`src/rtl/nmr_voter.sv`:
```
// N-modular-redundancy majority voter with adaptive replica count and
// per-replica disagreement tracking that condemns persistently divergent replicas.
module nmr_voter #(
  parameter int W        = 4,
  parameter int N        = 5,
  parameter int FAULT_TH = 3,
  parameter int LO_TH    = 4,
  parameter int HI_TH    = 10
) (
  input  logic           clk,
  input  logic           rst,
  input  logic           in_valid,
  input  logic [N*W-1:0] data_in,
  input  logic [1:0]     mode,
  input  logic [3:0]     err_rate,
  input  logic           clr_fault,
  output logic           out_valid,
  output logic [W-1:0]   data_out,
  output logic           no_majority,
  output logic [N-1:0]   fault,
  output logic [N-1:0]   active,
  output logic [1:0]     state_o
);

  typedef enum logic [1:0] {
    ST_SIMPLEX = 2'd0,
    ST_TMR     = 2'd1,
    ST_FULL    = 2'd2,
    ST_SLEEP   = 2'd3
  } state_t;

  localparam logic [3:0] LO_TH4    = 4'(LO_TH);
  localparam logic [3:0] HI_TH4    = 4'(HI_TH);
  localparam logic [3:0] FAULT_TH4 = 4'(FAULT_TH);
  localparam logic [3:0] N4        = 4'(N);

  state_t         state_q, state_d;
  logic [N-1:0]   fault_q;
  logic [3:0]     cnt_q [N];
  logic [W-1:0]   data_out_q;
  logic           out_valid_q;
  logic           no_maj_q;

  logic [W-1:0]   word [N];
  logic [3:0]     cnt_inc [N];
  logic [N-1:0]   disagree;
  logic [N-1:0]   act;
  logic [3:0]     req_cnt;
  logic [3:0]     sel_cnt;
  logic [3:0]     a_cnt;
  logic [3:0]     k_cnt;
  logic           have_win;
  logic [W-1:0]   win_word;
  logic           vote_en;
  logic           upd_cnt;

  generate
    for (genvar gi = 0; gi < N; gi++) begin : g_rep
      assign word[gi]     = data_in[gi*W +: W];
      assign cnt_inc[gi]  = (cnt_q[gi] == 4'hF) ? 4'hF : cnt_q[gi] + 4'd1;
      assign disagree[gi] = (word[gi] != win_word);
    end
  endgenerate

  always_comb begin
    state_d = state_q;
    unique case (mode)
      2'd1: state_d = ST_FULL;
      2'd2: state_d = ST_SIMPLEX;
      2'd3: state_d = ST_SLEEP;
      default: begin
        if (err_rate < LO_TH4)      state_d = ST_SIMPLEX;
        else if (err_rate < HI_TH4) state_d = ST_TMR;
        else                        state_d = ST_FULL;
      end
    endcase
  end

  always_comb begin
    req_cnt = 4'd0;
    unique case (state_q)
      ST_SIMPLEX: req_cnt = 4'd1;
      ST_TMR:     req_cnt = 4'd3;
      ST_FULL:    req_cnt = N4;
      default:    req_cnt = 4'd0;
    endcase
  end

  // Healthy replicas are enlisted lowest index first until the required count is met.
  always_comb begin
    act     = '0;
    sel_cnt = 4'd0;
    for (int i = 0; i < N; i++) begin
      if (!fault_q[i] && (sel_cnt < req_cnt)) begin
        act[i]  = 1'b1;
        sel_cnt = sel_cnt + 4'd1;
      end
    end
  end

  always_comb begin
    a_cnt    = 4'd0;
    k_cnt    = 4'd0;
    have_win = 1'b0;
    win_word = '0;
    for (int i = 0; i < N; i++) begin
      if (act[i]) a_cnt = a_cnt + 4'd1;
    end
    for (int i = 0; i < N; i++) begin
      k_cnt = 4'd0;
      for (int j = 0; j < N; j++) begin
        if (act[j] && (word[j] == word[i])) k_cnt = k_cnt + 4'd1;
      end
      if (act[i] && !have_win && ({k_cnt, 1'b0} > {1'b0, a_cnt})) begin
        have_win = 1'b1;
        win_word = word[i];
      end
    end
  end

  assign vote_en = in_valid && (state_q != ST_SLEEP);
  // Small votes cannot tell which replica is wrong, so only A >= 3 may blame anyone.
  assign upd_cnt = vote_en && have_win && (a_cnt >= 4'd3);

  always_ff @(posedge clk) begin
    if (rst) begin
      state_q     <= ST_TMR;
      fault_q     <= '0;
      data_out_q  <= '0;
      out_valid_q <= 1'b0;
      no_maj_q    <= 1'b0;
      for (int i = 0; i < N; i++) cnt_q[i] <= 4'd0;
    end else begin
      state_q     <= state_d;
      out_valid_q <= vote_en && have_win;
      no_maj_q    <= vote_en && !have_win;
      if (vote_en && have_win) data_out_q <= win_word;
      if (clr_fault) begin
        fault_q <= '0;
        for (int i = 0; i < N; i++) cnt_q[i] <= 4'd0;
      end else if (upd_cnt) begin
        for (int i = 0; i < N; i++) begin
          if (act[i]) begin
            if (disagree[i]) begin
              cnt_q[i] <= cnt_inc[i];
              if (cnt_inc[i] >= FAULT_TH4) fault_q[i] <= 1'b1;
            end else begin
              cnt_q[i] <= 4'd0;
            end
          end
        end
      end
    end
  end

  assign out_valid   = out_valid_q;
  assign data_out    = data_out_q;
  assign no_majority = no_maj_q;
  assign fault       = fault_q;
  assign active      = act;
  assign state_o     = state_q;

endmodule

```
`config.mk`:
```
export PLATFORM = ihp-sg13g2
export DESIGN_NAME = nmr_voter
export DESIGN_NICKNAME = d
export VERILOG_FILES = /design/src/rtl/nmr_voter.sv
export SDC_FILE = /design/constraint.sdc
export NUM_CORES = 1
export LEC_CHECK = 0
export ABC_AREA = 1
export BUFFER_PORTS_ARGS = -buffer_cell sg13g2_buf_4
export CAP_MARGIN = 10
export CORE_MARGIN = 30
export CORE_UTILIZATION = 45
export DETAILED_ROUTE_END_ITERATION = 8
export PLACE_DENSITY = 0.72
export SLEW_MARGIN = 0
export SYNTH_ARGS = -nofsm -noshare
export SYNTH_HDL_FRONTEND = slang
export SYNTH_SLANG_ARGS = --single-unit
```
`constraint.sdc`:
```
create_clock -name clk -period 4.4 [get_ports clk]
set_input_delay 0.66 -clock clk [delete_from_list [all_inputs] [get_ports clk]]
set_output_delay 0.66 -clock clk [all_outputs]
set_load 0.005 [all_outputs]
```
`ihp-sg13g2_excerpts/config.mk`:
```
# Excerpt of ihp-sg13g2/config.mk
# A value set with ?= is a default, which the design's own settings replace.
export DONT_USE_CELLS += \
sg13g2_lgcp_1 \
sg13g2_sighold \
sg13g2_slgcp_1 \
sg13g2_dfrbp_2
export IO_PLACER_V ?= Metal2
export IO_PLACER_H ?= Metal3
export MIN_ROUTING_LAYER    ?= Metal2
export MAX_ROUTING_LAYER    ?= Metal5
```
`ihp-sg13g2_excerpts/tech.lef`:
```
# Excerpt of ihp-sg13g2/lef/sg13g2_tech.lef
LAYER Metal2
  TYPE ROUTING ;
  DIRECTION VERTICAL ;
  PITCH 0.48 ;
  WIDTH 0.20 ;
END Metal2
LAYER Metal3
  TYPE ROUTING ;
  DIRECTION HORIZONTAL ;
  PITCH 0.42 ;
  WIDTH 0.20 ;
END Metal3
LAYER Metal4
  TYPE ROUTING ;
  DIRECTION VERTICAL ;
  PITCH 0.48 ;
  WIDTH 0.20 ;
END Metal4
LAYER Metal5
  TYPE ROUTING ;
  DIRECTION HORIZONTAL ;
  PITCH 0.42 ;
  WIDTH 0.20 ;
END Metal5
# Excerpt of ihp-sg13g2/lef/sg13g2_stdcell.lef
SITE CoreSite
  CLASS CORE ;
  SIZE 0.48 BY 3.78 ;
END CoreSite
```
`ihp-sg13g2_excerpts/setRC.tcl`:
```
# Excerpt of ihp-sg13g2/setRC.tcl
# Resistance in kohm and capacitance in pF, per um of wire. Final timing uses extracted values instead.
set_layer_rc -layer Metal2 -resistance 2.53519E-03 -capacitance 1.69121E-04
set_layer_rc -layer Metal3 -resistance 1.54329E-03 -capacitance 1.82832E-04
set_layer_rc -layer Metal4 -resistance 6.31424E-04 -capacitance 1.66454E-04
set_layer_rc -layer Metal5 -resistance 6.84051E-04 -capacitance 8.57431E-05
set_wire_rc -signal -resistance 2.07259E-03 -capacitance 1.73072E-04
set_wire_rc -clock -resistance 2.48603E-03 -capacitance 1.44812E-04
```
`ihp-sg13g2_excerpts/cells.lib`:
```
/* Parts of the Liberty data used for synthesis and timing (excerpt, values as in the source).
   Cells: for some kinds of gate, the type with the most total area after synthesis of the first
   run. It also covers part of the worst setup path after synthesis of the first run. Delay tables
   are given for some arcs of that path, cut to the rows and columns near its slews and loads.
   Further tables are examples, with their first few index points only. Other cells, attributes and
   tables are omitted. */
/* ihp-sg13g2/lib/sg13g2_stdcell_typ_1p20V_25C.lib */
library (sg13g2_stdcell_typ_1p20V_25C) {
  delay_model : table_lookup;
  capacitive_load_unit (1,pf);
  leakage_power_unit : "1pW";
  time_unit : "1ns";
  voltage_unit : "1V";
  input_threshold_pct_fall : 50;
  input_threshold_pct_rise : 50;
  nom_temperature : 25;
  nom_voltage : 1.2;
  output_threshold_pct_fall : 50;
  output_threshold_pct_rise : 50;
  slew_lower_threshold_pct_fall : 20;
  slew_lower_threshold_pct_rise : 20;
  slew_upper_threshold_pct_fall : 80;
  slew_upper_threshold_pct_rise : 80;
  operating_conditions (sg13g2_stdcell_typ_1p20V_25C) {
    process : 1;
    temperature : 25;
    voltage : 1.2;
  }
  power_lut_template (POWER_7x7ds1) {
    variable_1 : input_transition_time;
    variable_2 : total_output_net_capacitance;
  }
  lu_table_template (TIMING_DELAY_7x7ds1) {
    variable_1 : input_net_transition;
    variable_2 : total_output_net_capacitance;
  }
  power_lut_template (passive_POWER_7x1ds1) {
    variable_1 : input_transition_time;
  }
  cell (sg13g2_a21oi_1) {
    area : 9.072;
    cell_leakage_power : 114.477;
    pin (Y) {
      direction : "output";
      function : "!((A1*A2)+B1)";
      timing () {
        related_pin : "A1";
        timing_sense : negative_unate;
        timing_type : combinational;
        cell_fall (TIMING_DELAY_7x7ds1) {
          index_1 ("0.0186, 0.0966, 0.174");
          index_2 ("0.001, 0.0234");
          values ( \
            "0.0394872, 0.134277", \
            "0.0686326, 0.176287", \
            "0.0868663, 0.213236" \
          );
        }
      }
    }
    pin (A1) {
      direction : "input";
      capacitance : 0.00301392;
      rise_capacitance : 0.00298592;
      fall_capacitance : 0.00304192;
    }
    pin (A2) {
      direction : "input";
      capacitance : 0.00304949;
      rise_capacitance : 0.00309582;
      fall_capacitance : 0.00300316;
    }
    pin (B1) {
      direction : "input";
      capacitance : 0.00287829;
      rise_capacitance : 0.0029488;
      fall_capacitance : 0.00280779;
    }
  }
  cell (sg13g2_buf_1) {
    area : 7.2576;
    pin (X) {
      direction : "output";
      function : "A";
      timing () {
        related_pin : "A";
        timing_sense : positive_unate;
        timing_type : combinational;
        cell_fall (TIMING_DELAY_7x7ds1) {
          index_1 ("0.0186, 0.0966");
          index_2 ("0.0234, 0.039");
          values ( \
            "0.107891, 0.142774", \
            "0.142136, 0.177085" \
          );
        }
      }
    }
    pin (A) {
      direction : "input";
      capacitance : 0.00226339;
      rise_capacitance : 0.00229273;
      fall_capacitance : 0.00223405;
    }
  }
  cell (sg13g2_dfrbpq_1) {
    area : 48.9888;
    cell_leakage_power : 510.516;
    pin (Q) {
      direction : "output";
      function : "IQ";
    }
    pin (CLK) {
      direction : "input";
      capacitance : 0.00276968;
      rise_capacitance : 0.00296935;
      fall_capacitance : 0.00253673;
      internal_power () {
        rise_power (passive_POWER_7x1ds1) {
          index_1 ("0.0186, 0.0966");
          values ( \
            "0.0110468, 0.0106605" \
          );
        }
      }
    }
    pin (D) {
      direction : "input";
      capacitance : 0.00141962;
      rise_capacitance : 0.00140953;
      fall_capacitance : 0.00142972;
    }
    pin (RESET_B) {
      direction : "input";
      capacitance : 0.00508666;
      rise_capacitance : 0.00509659;
      fall_capacitance : 0.00507838;
    }
    ff (IQ,IQN) {
      clear : "RESET_B'";
      clocked_on : "CLK";
      next_state : "D";
    }
  }
  cell (sg13g2_nand2_1) {
    area : 7.2576;
    cell_leakage_power : 81.2456;
    pin (Y) {
      direction : "output";
      function : "!(A*B)";
      internal_power () {
        related_pin : "B";
        rise_power (POWER_7x7ds1) {
          index_1 ("0.0186, 0.0966");
          index_2 ("0.001, 0.0234, 0.039");
          values ( \
            "0.00191815, 0.00206323, 0.00203896", \
            "0.00176814, 0.00192937, 0.00193448" \
          );
        }
      }
    }
    pin (A) {
      direction : "input";
      capacitance : 0.00288593;
      rise_capacitance : 0.00292764;
      fall_capacitance : 0.00284422;
    }
    pin (B) {
      direction : "input";
      capacitance : 0.00297812;
      rise_capacitance : 0.00309603;
      fall_capacitance : 0.0028602;
    }
  }
  cell (sg13g2_nand2_2) {
    area : 10.8864;
    pin (Y) {
      direction : "output";
      function : "!(A*B)";
      timing () {
        related_pin : "A";
        timing_sense : negative_unate;
        timing_type : combinational;
        cell_fall (TIMING_DELAY_7x7ds1) {
          index_1 ("0.0186, 0.0966");
          index_2 ("0.001, 0.0468, 0.078");
          values ( \
            "0.027759, 0.128487, 0.194985", \
            "0.0486642, 0.169885, 0.237191" \
          );
        }
      }
    }
    pin (A) {
      direction : "input";
      capacitance : 0.00559162;
      rise_capacitance : 0.00568422;
      fall_capacitance : 0.00549903;
    }
    pin (B) {
      direction : "input";
      capacitance : 0.00571313;
      rise_capacitance : 0.00595231;
      fall_capacitance : 0.00547395;
    }
  }
  cell (sg13g2_nor2_1) {
    area : 7.2576;
    cell_leakage_power : 82.9235;
    pin (Y) {
      direction : "output";
      function : "!(A+B)";
    }
    pin (A) {
      direction : "input";
      capacitance : 0.00304068;
      rise_capacitance : 0.00301218;
      fall_capacitance : 0.00306918;
    }
    pin (B) {
      direction : "input";
      capacitance : 0.00291906;
      rise_capacitance : 0.00299277;
      fall_capacitance : 0.00284534;
    }
  }
  cell (sg13g2_nor2_2) {
    area : 10.8864;
    pin (Y) {
      direction : "output";
      function : "!(A+B)";
      timing () {
        related_pin : "B";
        timing_sense : negative_unate;
        timing_type : combinational;
        cell_rise (TIMING_DELAY_7x7ds1) {
          index_1 ("0.0186, 0.0966");
          index_2 ("0.001, 0.0234, 0.039");
          values ( \
            "0.0310609, 0.0993172, 0.144975", \
            "0.0515849, 0.133242, 0.179925" \
          );
        }
      }
    }
    pin (A) {
      direction : "input";
      capacitance : 0.00580332;
      rise_capacitance : 0.0057576;
      fall_capacitance : 0.00584904;
    }
    pin (B) {
      direction : "input";
      capacitance : 0.00560432;
      rise_capacitance : 0.00575112;
      fall_capacitance : 0.00545751;
    }
  }
  cell (sg13g2_xor2_1) {
    area : 14.5152;
    cell_leakage_power : 184.817;
    pin (X) {
      direction : "output";
      function : "(A^B)";
    }
    pin (A) {
      direction : "input";
      capacitance : 0.00574527;
      rise_capacitance : 0.00581365;
      fall_capacitance : 0.00567688;
    }
    pin (B) {
      direction : "input";
      capacitance : 0.00513561;
      rise_capacitance : 0.00521677;
      fall_capacitance : 0.00505445;
    }
  }
}
```
* Word-level counts from Yosys, hierarchy flattened *
Memory sizes are Yosys's and may differ from the RTL's.
Cells that the tools add are included.

word-level totals
  output and inout port bits = 18
  RAM bits = 20
  word-level logic and storage cells = 302
  input port bits = 30
  flip-flop bits (word level) = 13
  memories = 1

memories
  memory  depth  bits a word  read ports  clocked after memory_dff  wr ports  RTL line  RTL
  cnt_q   5      4            5           0                         5         39        logic [3:0] cnt_q [N];

cells by class
  reduce and logical (&&, ||, !) cells = 55
  equal/unequal tests = 36
  order comparisons = 18
  mux-type cells = 137
  add/sub/neg operators = 31
  bitwise operators = 15

operators by type and width
  kind                                                                number
  2-to-1 mux 4 bit                                                    52
  adder 4 x 1 -> 4 bit (second input constant)                        31
  2-to-1 mux 1 bit                                                    81
  == test 4 bit                                                       20
  logical AND 1 bit                                                   38
  greater-than comparator 5 x 4 -> 1 bit                              5
  greater-or-equal comparator 4 x 2 -> 1 bit (second input constant)  6
  == test 4 bit (second input constant)                               5
  inequality test 4 bit                                               5
  AND reduction 4 bit                                                 5
  < comparator 4 bit                                                  4
  OR 1 bit                                                            15
  zero test 1 bit                                                     10
  one-hot mux 3 bit (3 select lines)                                  1
  == test 2 bit (second input constant)                               3
  one-hot mux 2 bit (3 select lines)                                  1
  == test 2 x 1 -> 1 bit (second input constant)                      2
  < comparator 1 x 4 -> 1 bit (first input constant)                  1
  < comparator 4 x 3 -> 1 bit (second input constant)                 1
  < comparator 4 bit (second input constant)                          1
  2-to-1 mux 2 bit                                                    2
  zero test 2 bit                                                     1
  inequality test 2 bit (second input constant)                       1
  OR reduction 2 bit                                                  1

* Logic depth before layout (Yosys ltp) *
Gate-level depths: netlist of the first run.

  depth in word-level cells = 47
  mapped depth = 40

* Least setup slack after synthesis of the first run *
No wires, ideal clock.

  path kind = input to register
  from = input port data_in[1]
  to = memory cnt_q[1][1]
  data required time = 4.270 ns
  path slack = 1.288 ns
  arrival = 2.982 ns
  setup time = 0.130 ns
  stages on the path = 25
  path buffers = 2
  cells stage by stage = buf_1 > xor2_1 > nor4_1 > a21o_1 > nand2_1 > xnor2_1 > nand3_1 > nand2_1 > nand4_1 > nand2_1 > nand2_1 > nand2_1 > nand2_1 > nand2_2 > nand2_2 > nand3_1 > nor2_1 > nor2_1 > nand3_1 > buf_8 > xor2_1 > nor2_2 > nand2_2 > o21ai_1 > a21oi_1

RTL lines
  what         RTL line  RTL
  from (decl)  13        input logic [N*W-1:0] data_in,
  to (decl)    39

* Use of the excerpt's cells after synthesis of the first run *
cells by type
  library cell                   number  total area (µm²)
  dfrbpq_1                       33      1616.6
  nand2_1                        88      638.7
  xor2_1                         44      638.7
  nor2_1                         60      435.5
  a21oi_1                        47      426.4
  nand2_2                        27      293.9
  nor2_2                         15      163.3
  buf_1                          22      159.7
  types not in the excerpt (24)  226     2142.7
  total                          562     6515.4

* Slew, load and delay along the worst setup path after synthesis of the first run *
No wires, ideal clock.

start of the path
  path kind = input to register
  arrival at the input port = 0.6600 ns

arc by arc
  library cell  arc      transitions   slew at the input (ns)  load (pF)  arc delay (ns)  arrival at the output (ns)
  buf_1         A to X   fall to fall  0.0000                  0.0307     0.1160          0.7760
  xor2_1        A to X   fall to fall  0.1013                  0.0030     0.1234          0.8994
  nor4_1        A to Y   fall to rise  0.0580                  0.0084     0.2163          1.1157
  a21o_1        A1 to X  rise to rise  0.2020                  0.0059     0.1646          1.2803
  nand2_1       A to Y   rise to fall  0.0440                  0.0051     0.0557          1.3360
  xnor2_1       B to Y   fall to rise  0.0454                  0.0058     0.0860          1.4220
  nand3_1       B to Y   rise to fall  0.0820                  0.0115     0.1409          1.5629
  nand2_1       B to Y   fall to rise  0.1307                  0.0117     0.1014          1.6644
  nand4_1       D to Y   rise to fall  0.0797                  0.0029     0.1182          1.7826
  nand2_1       B to Y   fall to rise  0.0927                  0.0031     0.0585          1.8410
  nand2_1       B to Y   rise to fall  0.0411                  0.0028     0.0501          1.8912
  nand2_1       A to Y   fall to rise  0.0409                  0.0029     0.0348          1.9259
  nand2_1       A to Y   rise to fall  0.0270                  0.0055     0.0518          1.9777
  nand2_2       B to Y   fall to rise  0.0446                  0.0174     0.0584          2.0361
  nand2_2       A to Y   rise to fall  0.0526                  0.0171     0.0755          2.1116
  nand3_1       B to Y   fall to rise  0.0680                  0.0120     0.0830          2.1946
  nor2_1        B to Y   rise to fall  0.0727                  0.0028     0.0424          2.2369
  nor2_1        B to Y   fall to rise  0.0272                  0.0062     0.0690          2.3059
  nand3_1       C to Y   rise to fall  0.0705                  0.0084     0.1204          2.4263
  buf_8         A to X   fall to fall  0.0990                  0.0261     0.1100          2.5363
  xor2_1        B to X   fall to fall  0.0280                  0.0055     0.0969          2.6332
  nor2_2        B to Y   fall to rise  0.0640                  0.0060     0.0598          2.6930
  nand2_2       B to Y   rise to fall  0.0506                  0.0060     0.0548          2.7477
  o21ai_1       A2 to Y  fall to rise  0.0398                  0.0125     0.1483          2.8960
  a21oi_1       A1 to Y  rise to fall  0.1598                  0.0014     0.0859          2.9819

at the end point
  arrival = 2.9819 ns
  data required time = 4.2698 ns
  path slack = 1.2879 ns

==> summary.txt, run 1 <==
Share of layout cells above drive strength 1: 17.95%
Routed Antenna Nets: 0
Slowest cell on the critical path: nand3_1
Period Utilization, post-route: 85.87%
Antenna diodes: 0
Max Transition Viols Final: 0
Starting density of the core: 46.34%
Most frequent CP cell: nand2_2
Ports: 48
R2R cell count: 30
Switching pwr: 455.9 uW
GRT Total Usage: 5.736%
Register area share after synthesis: 24.81%
Switching part of the total power: 37.81%
P_leak: 0.4440 uW
Final Power: 1206 uW
Filler cells: 859
Relative slew margins: 81.50%
Critical R2R Capture: cnt_q[1][1]$_SDFFCE_PP0P_
Multi-input combinational cell area: 0.004302 mm2
Achievable Freq: 264.7 MHz
Initial antenna violation count: 0
Tapcell count: 0
Sequential Power Share: 37.9%
Maximum VDD drop: 3294 uV
Max Cap Viol: 0
Synth warnings: 1
CTS Buf Count: 9
Internal power: 749.5 uW
Crit start category: flop
Drt initial violations: 226
Crit Path Max Fanout: 8
Clk slew on worst S/H paths: 0.04 ns
Ys flop type: dfrbpq_1
Status: completed
Beginning of the worst hold path: cnt_q[3][3]$_SDFFCE_PP0P_
Min cycle time layout: 3.778 ns
Comb pwr share: 49.2%
Crit path largest cell delay: 0.33 ns
Fin. Hold Viols: 0
Total grt overflow: 0
Chip Width: 180.3 um
Hold path depth: 2
Cell variety after synth: 32
Syn avg cell area: 11.59 um2
# rows: 31
Vias in the first global route: 3545
Die area: 0.03252 mm2
Pins over their fanout limit: 0
Critical path class: flop to flop
CP endpoint kind: flop
FF-to-FF setup slack: 0.62 ns
RR Startpoint: state_o[0]$_SDFF_PP1_
Routability cong.: 0.5226
Cell Area, Synth: 0.006516 mm2
Clock Skew: 0.004046 ns
Area growth syn-to-layout: 13.45%
CTS H-tree depth: 3
NumNets Final: 660
Crit path DAT: 3.87 ns
PD cells: 163.1 mW/mm2
Worst Tran Pin Value: 0.4639 ns
# setup viols final: 0
Sink Count: 33
Worst min-delay path class: flop to flop
Syn Inst Count: 562
Most frequent cells in the layout: 88 x nand2_1, 60 x nor2_1, 58 x inv_1, 55 x buf_4, 47 x a21oi_1
Dpl hpwl: 11600 um
CTS tree: built
Core area: 0.01406 mm2
WHS: 0.2868 ns
Vias per cell: 5.638
Required time of the critical path: 4.49 ns
WL/cell: 21.76 um
First-pass GRT wire length: 22220 um
Max clock buf depth: 2
Layout Utilization: 52.57%
Drt total wl: 13820 um
Die Y: 180.3 um
WHS Endpoint: cnt_q[3][3]$_SDFFCE_PP0P_
DR vias: 3580
FF+latch area: 0.001617 mm2
Post-cts repair resize count: 0
Largest net degree at the start of global routing: 9
Worst-Skew Late Latency: 0.22 ns
Fin Setup TNS: 0 ns
Yosys reg bits: 33
First-pass DRT Iterations: 4
Clock network fraction of total power: 12.9%
Unrepaired setup endpoints after global routing: no
DRC: 0
Post CTS Setup Buffer Count: 0
# hold bufs at CTS: 0
Most common cell after layout, fill and taps aside: nand2_1
Root Buffer: buf_4
Port Buffer Count: 46
-- cell usage after synthesis, types with 3 or more instances --
cell / n / area share (%)
o21ai_1: 28 / 3.9
buf_4: 3 / 0.67
nand4_1: 7 / 1.2
nand2b_1: 9 / 1.3
xnor2_1: 26 / 5.8
a21oi_1: 47 / 6.5
nor3_1: 14 / 1.9
a21o_1: 5 / 0.97
nor2b_2: 3 / 0.58
buf_1: 22 / 2.5
inv_1: 51 / 4.3
inv_2: 6 / 0.67
nor4_1: 9 / 1.5
nand2_1: 88 / 9.8
nor2_1: 60 / 6.7
nand2_2: 27 / 4.5
xor2_1: 44 / 9.8
inv_4: 3 / 0.50
nor2_2: 15 / 2.5
nor2b_1: 10 / 1.4
dfrbpq_1: 33 / 25
nand3_1: 37 / 5.2
-- logic make-up (layout without fill, tap and decap cells) --
group,Yosys count,after routing,synth area share (%)
AND/OR/NAND/NOR,284,284,37.51
buffers and inverters,87,128,9.051
AO/OA/AOI/OAI,86,86,12.64
XOR/XNOR,70,70,15.59
flip-flops,33,33,24.81
other,1,33,0.1114
multiplexers,1,1,0.2785
-- power groups by stage --
stage,combinational (uW),sequential [uW],clock [uW]
3_5_place_dp,593,463,0
3_3_place_gp,578,461,0
6_report,594,457,155
4_1_cts,596,457,160
2_1_floorplan,465,459,0
5_1_grt,657,459,176
-- worst max-delay path, delay by kind of cell (launching register included) --
kind	cells	cell delay, ns
xor+xnor	3	0.50
flops	1	0.25
compound gates	3	0.39
simple gates	23	2.44
buf+inv	1	0.07
-- layout make-up --
class	count	share of cell area [%]
multi-input combinational	441	58.20
sequential	33	21.87
timing repair buffer	52	9.622
inverter	60	4.786
tie	33	3.240
clock buffer	9	1.767
clock inverter	7	0.5155
-- routing by layer --
metal	track usage, %	routed length [um]	up-vias
Metal1	-	-	1931
Metal2	14.14	7251	1564
Metal3	9.213	6071	85
Metal4	0.1335	494	0
Metal5	0	0	-
-- state kept, by name (all words and copies together), names as in the netlist --
| signal | count |
|---|---|
| fault | 5 |
| no_majority | 1 |
| out_valid | 1 |
| cnt_q | 20 |
| data_out | 4 |
| state_o | 2 |
-- stage by stage --
step	cell area [um2]	setup slack (ns)	cells
2_1_floorplan	6748	1.288	594
3_3_place_gp	7223	0.7443	619
3_5_place_dp	7223	0.6299	619
4_1_cts	7392	0.5887	635
5_1_grt	7392	0.1811	635
6_report	7392	0.6217	635
-- worst max-delay path by stage --
stage	slack [ns]	start	endpoint
after global placement	0.74	state_o[1]$_SDFF_PP0_	cnt_q[1][1]$_SDFFCE_PP0P_
after global routing	0.18	state_o[0]$_SDFF_PP1_	cnt_q[1][1]$_SDFFCE_PP0P_
after detailed placement	0.63	state_o[1]$_SDFF_PP0_	cnt_q[1][1]$_SDFFCE_PP0P_
after CTS	0.59	state_o[0]$_SDFF_PP1_	cnt_q[1][1]$_SDFFCE_PP0P_
after floorplan	1.29	data_in[1]	cnt_q[1][1]$_SDFFCE_PP0P_
final	0.62	state_o[0]$_SDFF_PP1_	cnt_q[1][1]$_SDFFCE_PP0P_
(Power assumes the default switching activity.)
==> run 2: changes to the inputs <==
--- a/config.mk
+++ b/config.mk
@@ -12,6 +12,7 @@
 export CORE_UTILIZATION = 45
 export DETAILED_ROUTE_END_ITERATION = 8
 export PLACE_DENSITY = 0.72
+export RECOVER_POWER = 25
 export SLEW_MARGIN = 0
 export SYNTH_ARGS = -nofsm -noshare
 export SYNTH_HDL_FRONTEND = slang
==> run 2 against run 1 <==
Effect of this change:
- sequential cell count did not move
- design area did not move
- clock power about the same
- fmax grew 0.35%
- clock skew decreased by 0.0010 ns
- critical endpoint unchanged
- largest power group unchanged
- highest routed layer unchanged
==> summary.txt, run 2 (same netlist as run 1, synthesis figures left out) <==
Worst-Skew Late Latency: 0.22 ns (about the same)
Critical path class: flop to flop
NumNets Final: 660 (unchanged)
Fin Setup TNS: 0 ns (unchanged)
Dpl hpwl: 11600 um (unchanged)
Finished Cell Area: 0.007392 mm2 (unchanged)
Tapcell count: 0 (unchanged)
Max Transition Viols Final: 0 (unchanged)
Initial antenna violation count: 0 (unchanged)
Worst slack, placed: 0.6299 ns (unchanged)
Setup slack after layout: 0.6349 ns (+0.01320 ns)
# rows: 31 (unchanged)
Chip Width: 180.3 um (unchanged)
Share of layout cells above drive strength 1: 16.22% (-1.7 points)
Fin. Hold Viols: 0 (unchanged)
Vias in the first global route: 3545 (unchanged)
Critical R2R Capture: cnt_q[1][1]$_SDFFCE_PP0P_
DR vias: 3574 (-0.17%)
Crit path largest cell delay: 0.31 ns (-0.02 ns)
Filler cells: 859 (unchanged)
Worst Tran Pin Value: 0.4625 ns (-0.001415 ns)
Required time of the critical path: 4.49 ns (about the same)
Drt initial violations: 200 (-12%)
Post-cts repair resize count: 0 (unchanged)
CTS H-tree depth: 3 (unchanged)
# setup viols final: 0 (unchanged)
Starting density of the core: 46.34% (unchanged)
First-pass GRT wire length: 22220 um (unchanged)
Clock Skew: 0.003015 ns (-0.001031 ns)
Largest net degree at the start of global routing: 9 (unchanged)
WL/cell: 21.91 um (+0.69%)
P_leak: 0.4420 uW (-0.44%)
PD cells: 162.6 mW/mm2 (-0.30%)
FF+latch area: 0.001617 mm2 (unchanged)
Pins over their fanout limit: 0 (unchanged)
Clk slew on worst S/H paths: 0.04 ns (about the same)
Die area: 0.03252 mm2 (unchanged)
First-pass DRT Iterations: 4 (unchanged)
Crit Path Max Fanout: 8 (unchanged)
Die Y: 180.3 um (unchanged)
Antenna diodes: 0 (unchanged)
Sink Count: 33 (unchanged)
FF-to-FF setup slack: 0.63 ns (about the same)
Vias per cell: 5.628 (-0.17%)
Period Utilization, post-route: 85.57% (-0.30 points)
Max clock buf depth: 2 (unchanged)
DRC: 0 (unchanged)
Critical Path Sink: cnt_q[1][1]$_SDFFCE_PP0P_
Post-place instance area: 0.007223 mm2 (unchanged)
Crit start category: flop
Drt total wl: 13910 um (+0.69%)
Crit path DAT: 3.86 ns (about the same)
Ports: 48 (unchanged)
Port Buffer Count: 46 (unchanged)
Worst min-delay path class: flop to flop
Routed Antenna Nets: 0 (unchanged)
Total grt overflow: 0 (unchanged)
Core area: 0.01406 mm2 (unchanged)
Reg with most FFs: cnt_q
R2R cell count: 30 (unchanged)
Relative slew margins: 81.56% (about the same)
Crit path from: state_o[0]$_SDFF_PP1_
Max FFs per register: 20 (unchanged)
Most frequent CP cell: nand2_2
Achievable Freq: 265.6 MHz (+0.35%)
Most common cell after layout, fill and taps aside: nand2_1
CTS Buf Count: 9 (unchanged)
WHS: 0.2868 ns (-0.00003200 ns)
Max Cap Viol: 0 (unchanged)
Root Buffer: buf_4
# hold bufs at CTS: 0 (unchanged)
Maximum VDD drop: 3046 uV (-7.5%)
CP endpoint kind: flop
Unrepaired setup endpoints after global routing: no
Area growth syn-to-layout: 13.45% (unchanged)
GRT Total Usage: 5.736% (unchanged)
Status: completed
Post CTS Setup Buffer Count: 0 (unchanged)
RR Startpoint: state_o[0]$_SDFF_PP1_
Most frequent cells in the layout: 88 x nand2_1, 60 x nor2_1, 58 x inv_1, 47 x a21oi_1
Routability cong.: 0.5226 (unchanged)
Min cycle time layout: 3.765 ns (-0.01320 ns)
Slowest cell on the critical path: nand3_1
Multi-input combinational cell area: 0.004302 mm2 (unchanged)
CTS tree: built
## run 2: power breakdown
| part | internal, uW | switching (uW) |
|---|---|---|
| logic | 223 | 369 |
| registers | 444 | 11.8 |
| clock network | 79.6 | 75.0 |
## run 2: per-layer routing
layer	global-route usage (%)	wire, um	vias to the layer above
Metal2	14.14	7388	1572
Metal1	-	-	1931
Metal5	0	0	-
Metal3	9.213	6119	71
Metal4	0.1335	404	0
## run 2: cell type report
type / count / area share (%)
Multi-Input combinational cell: 441 / 58.20
Sequential cell: 33 / 21.87
Timing Repair Buffer: 52 / 9.622
Inverter: 60 / 4.786
Tie cell: 33 / 3.240
Clock buffer: 9 / 1.767
Clock inverter: 7 / 0.5155
## run 2: worst min path at each step
stage                                    from                        end  cells after the start
floorplan           cnt_q[3][3]$_SDFFCE_PP0P_  cnt_q[3][3]$_SDFFCE_PP0P_                      2
global placement    cnt_q[3][3]$_SDFFCE_PP0P_  cnt_q[3][3]$_SDFFCE_PP0P_                      2
detailed placement  cnt_q[3][3]$_SDFFCE_PP0P_  cnt_q[3][3]$_SDFFCE_PP0P_                      2
CTS                 cnt_q[3][3]$_SDFFCE_PP0P_  cnt_q[3][3]$_SDFFCE_PP0P_                      2
global route        cnt_q[3][3]$_SDFFCE_PP0P_  cnt_q[3][3]$_SDFFCE_PP0P_                      2
finish              cnt_q[3][3]$_SDFFCE_PP0P_  cnt_q[3][3]$_SDFFCE_PP0P_                      2
## run 2: metrics by stage
stage          utilization, %  std cells  power, uW
5_1_grt                 52.57        635       1288
3_3_place_gp            51.37        619       1039
6_report                52.57        635       1202
2_1_floorplan               -        594      923.4
3_5_place_dp            51.37        619       1056
4_1_cts                 52.57        635       1214
## run 2: worst max-delay path, delay by kind of cell, from the launching register on
kind,cells,cell delay [ns]
compound gates,3,0.39
flops,1,0.25
buf+inv,1,0.07
xor+xnor,3,0.50
simple gates,23,2.43
==> run 3: changes to the inputs <==
==> constraint.sdc (replaced) <==
create_clock -name clk -period 4.4 [get_ports clk]
set_input_delay 0.66 -clock clk [delete_from_list [all_inputs] [get_ports clk]]
set_output_delay 0.66 -clock clk [all_outputs]
set_load 0.05 [all_outputs]
==> run 3 against run 2 <==
Effect of this change:
- die area unchanged
- critical path depth grew 1
- largest power group unchanged
- global-route usage unchanged
- first-iteration DRC count increased by 4.0%
- total power rose by 3.5%
- critical endpoint unchanged
- register-to-register slack got worse by 0.02 ns
- worst hold slack about the same
- largest cell class unchanged
- design area down 0.98%
- critical path type unchanged
==> summary.txt, run 3 (same netlist as run 1, synthesis figures left out) <==
Max Transition Viols Final: 0 (unchanged)
DRC: 0 (unchanged)
# hold bufs at CTS: 0 (unchanged)
Vias per cell: 5.598 (-0.53%)
Clk slew on worst S/H paths: 0.04 ns (about the same)
Die Y: 180.3 um (unchanged)
NumNets Final: 660 (unchanged)
# rows: 31 (unchanged)
GRT Total Usage: 5.736% (unchanged)
Period Utilization, post-route: 86.01% (+0.44 points)
Pins over their fanout limit: 0 (unchanged)
FF-to-FF setup slack: 0.62 ns (-0.02 ns)
Chip Width: 180.3 um (unchanged)
Drt total wl: 13880 um (-0.26%)
Fin. Hold Viols: 0 (unchanged)
Layout Utilization: 52.05% (-0.52 points)
Share of layout cells above drive strength 1: 16.22% (unchanged)
Tapcell count: 0 (unchanged)
Crit path DAT: 3.87 ns (about the same)
DR vias: 3555 (-0.53%)
Area growth syn-to-layout: 12.34%
RR Startpoint: state_o[0]$_SDFF_PP1_
Slowest cell on the critical path: nand3_1
Die area: 0.03252 mm2 (unchanged)
Ports: 48 (unchanged)
WL Metal3: 6047 um (-1.2%)
Routed Antenna Nets: 0 (unchanged)
Crit start category: flop
Max Cap Viol: 0 (unchanged)
CP endpoint kind: flop
Levels on crit path: 31 (+3.3%)
Worst-Skew Late Latency: 0.22 ns (about the same)
Dpl hpwl: 11600 um (unchanged)
Most common cell after layout, fill and taps aside: nand2_1
R2R cell count: 31 (+3.3%)
Min cycle time layout: 3.784 ns (+0.01928 ns)
WL/cell: 21.85 um (-0.26%)
Most frequent CP cell: nand2_2
Setup slack after layout: 0.6156 ns (-0.01928 ns)
Fin Setup TNS: 0 ns (unchanged)
Post-cts repair resize count: 0 (unchanged)
Relative slew margins: 82.09% (+0.54 points)
Unrepaired setup endpoints after global routing: no
CTS tree: built
FF+latch area: 0.001617 mm2 (unchanged)
Max clock buf depth: 2 (unchanged)
Core area: 0.01406 mm2 (unchanged)
Root Buffer: buf_4
Critical Path Sink: cnt_q[1][1]$_SDFFCE_PP0P_
Routability cong.: 0.5226 (unchanged)
Routed Metal2 length: 7375 um (-0.18%)
Drt initial violations: 208 (+4.0%)
Metal4 wire len: 454 um (+12%)
Worst slack, placed: 0.6299 ns (unchanged)
Antenna diodes: 0 (unchanged)
Achievable Freq: 264.2 MHz (-0.51%)
First-pass GRT wire length: 22220 um (unchanged)
Vias in the first global route: 3545 (unchanged)
Starting density of the core: 46.34% (unchanged)
Port Buffer Count: 46 (unchanged)
Multi-input combinational cell area: 0.004302 mm2 (unchanged)
Status: completed
Crit path from: state_o[0]$_SDFF_PP1_
First-pass DRT Iterations: 5 (+1)
Maximum VDD drop: 4219 uV (+39%)
Total grt overflow: 0 (unchanged)
Required time of the critical path: 4.49 ns (about the same)
Post CTS Setup Buffer Count: 0 (unchanged)
Most frequent cells in the layout: 88 x nand2_1, 60 x nor2_1, 58 x inv_1, 47 x a21oi_1
Critical R2R Capture: cnt_q[1][1]$_SDFFCE_PP0P_
Crit path largest cell delay: 0.35 ns (+0.04 ns)
Crit Path Max Fanout: 8 (unchanged)
# setup viols final: 0 (unchanged)
PD cells: 170.0 mW/mm2 (+4.5%)
Initial antenna violation count: 0 (unchanged)
Sink Count: 33 (unchanged)
Reg with most FFs: cnt_q
Filler cells: 867 (+0.93%)
Crit-path leading delay family: simple AND/OR/NAND/NOR gates
Max FFs per register: 20 (unchanged)
Largest net degree at the start of global routing: 9 (unchanged)
Worst min-delay path class: flop to flop
Critical path class: flop to flop
Clock Skew: 0.003830 ns (+0.0008152 ns)
P_leak: 0.4455 uW (+0.80%)
CTS H-tree depth: 3 (unchanged)
Critical path buffer and inverter count: 1 (unchanged)
CTS Buf Count: 9 (unchanged)
Worst Tran Pin Value: 0.4491 ns (-0.01342 ns)
## run 3: cell types whose count changed in the layout (fill, tap and decap cells not counted), sizes merged
cell	change
dlygate4sd2	-10
buf	+10
## run 3: power by group
group	total [uW]	switching, uW	internal, uW
combinational	633	418	215
sequential	456	12.3	444
clock	155	75.2	79.6
total	1240	506	738
## run 3: how the worst min path moves through the flow
stage | start | end | slack [ns] | cells after the start
2_1_floorplan | cnt_q[3][3]$_SDFFCE_PP0P_ | cnt_q[3][3]$_SDFFCE_PP0P_ | 0.26 | 2
6_report | cnt_q[3][3]$_SDFFCE_PP0P_ | cnt_q[3][3]$_SDFFCE_PP0P_ | 0.29 | 2
3_3_place_gp | cnt_q[3][3]$_SDFFCE_PP0P_ | cnt_q[3][3]$_SDFFCE_PP0P_ | 0.27 | 2
5_1_grt | cnt_q[3][3]$_SDFFCE_PP0P_ | cnt_q[3][3]$_SDFFCE_PP0P_ | 0.31 | 2
4_1_cts | cnt_q[3][3]$_SDFFCE_PP0P_ | cnt_q[3][3]$_SDFFCE_PP0P_ | 0.29 | 2
3_5_place_dp | cnt_q[3][3]$_SDFFCE_PP0P_ | cnt_q[3][3]$_SDFFCE_PP0P_ | 0.28 | 2
## run 3: final cells by class
class / instances / area share (%)
repair buffers: 52 / 8.726
clock inverters: 7 / 0.5206
tie cells: 33 / 3.272
inverters: 60 / 4.834
flip-flops and latches: 33 / 22.09
multi-input cells: 441 / 58.78
clock buffers: 9 / 1.785
## run 3: metal layers
metal	share of wire [%]	global-route usage [%]	up-vias
Metal5	0	0	-
Metal4	3.3	0.1335	0
Metal3	44	9.213	81
Metal2	53	14.14	1544
Metal1	-	-	1930
## run 3: worst register-to-register path, delay by kind of cell, from the launching register on
kind / cells / stage delay (ns)
DFF: 1 / 0.25
and+or+nand+nor: 26 / 2.65
AOI/OAI and AO/OA: 2 / 0.35
buffers and inverters: 1 / 0.07
xor gates and xnor gates: 2 / 0.36
## run 3: stage by stage
step           instances  area [um2]  power [uW]  hold slack, ns
2_1_floorplan        594        6748       973.0          0.2612
3_3_place_gp         619        7223        1090          0.2735
3_5_place_dp         619        7223        1107          0.2774
4_1_cts              635        7392        1264          0.2883
5_1_grt              635        7319        1330          0.3148
6_report             635        7319        1244          0.2868
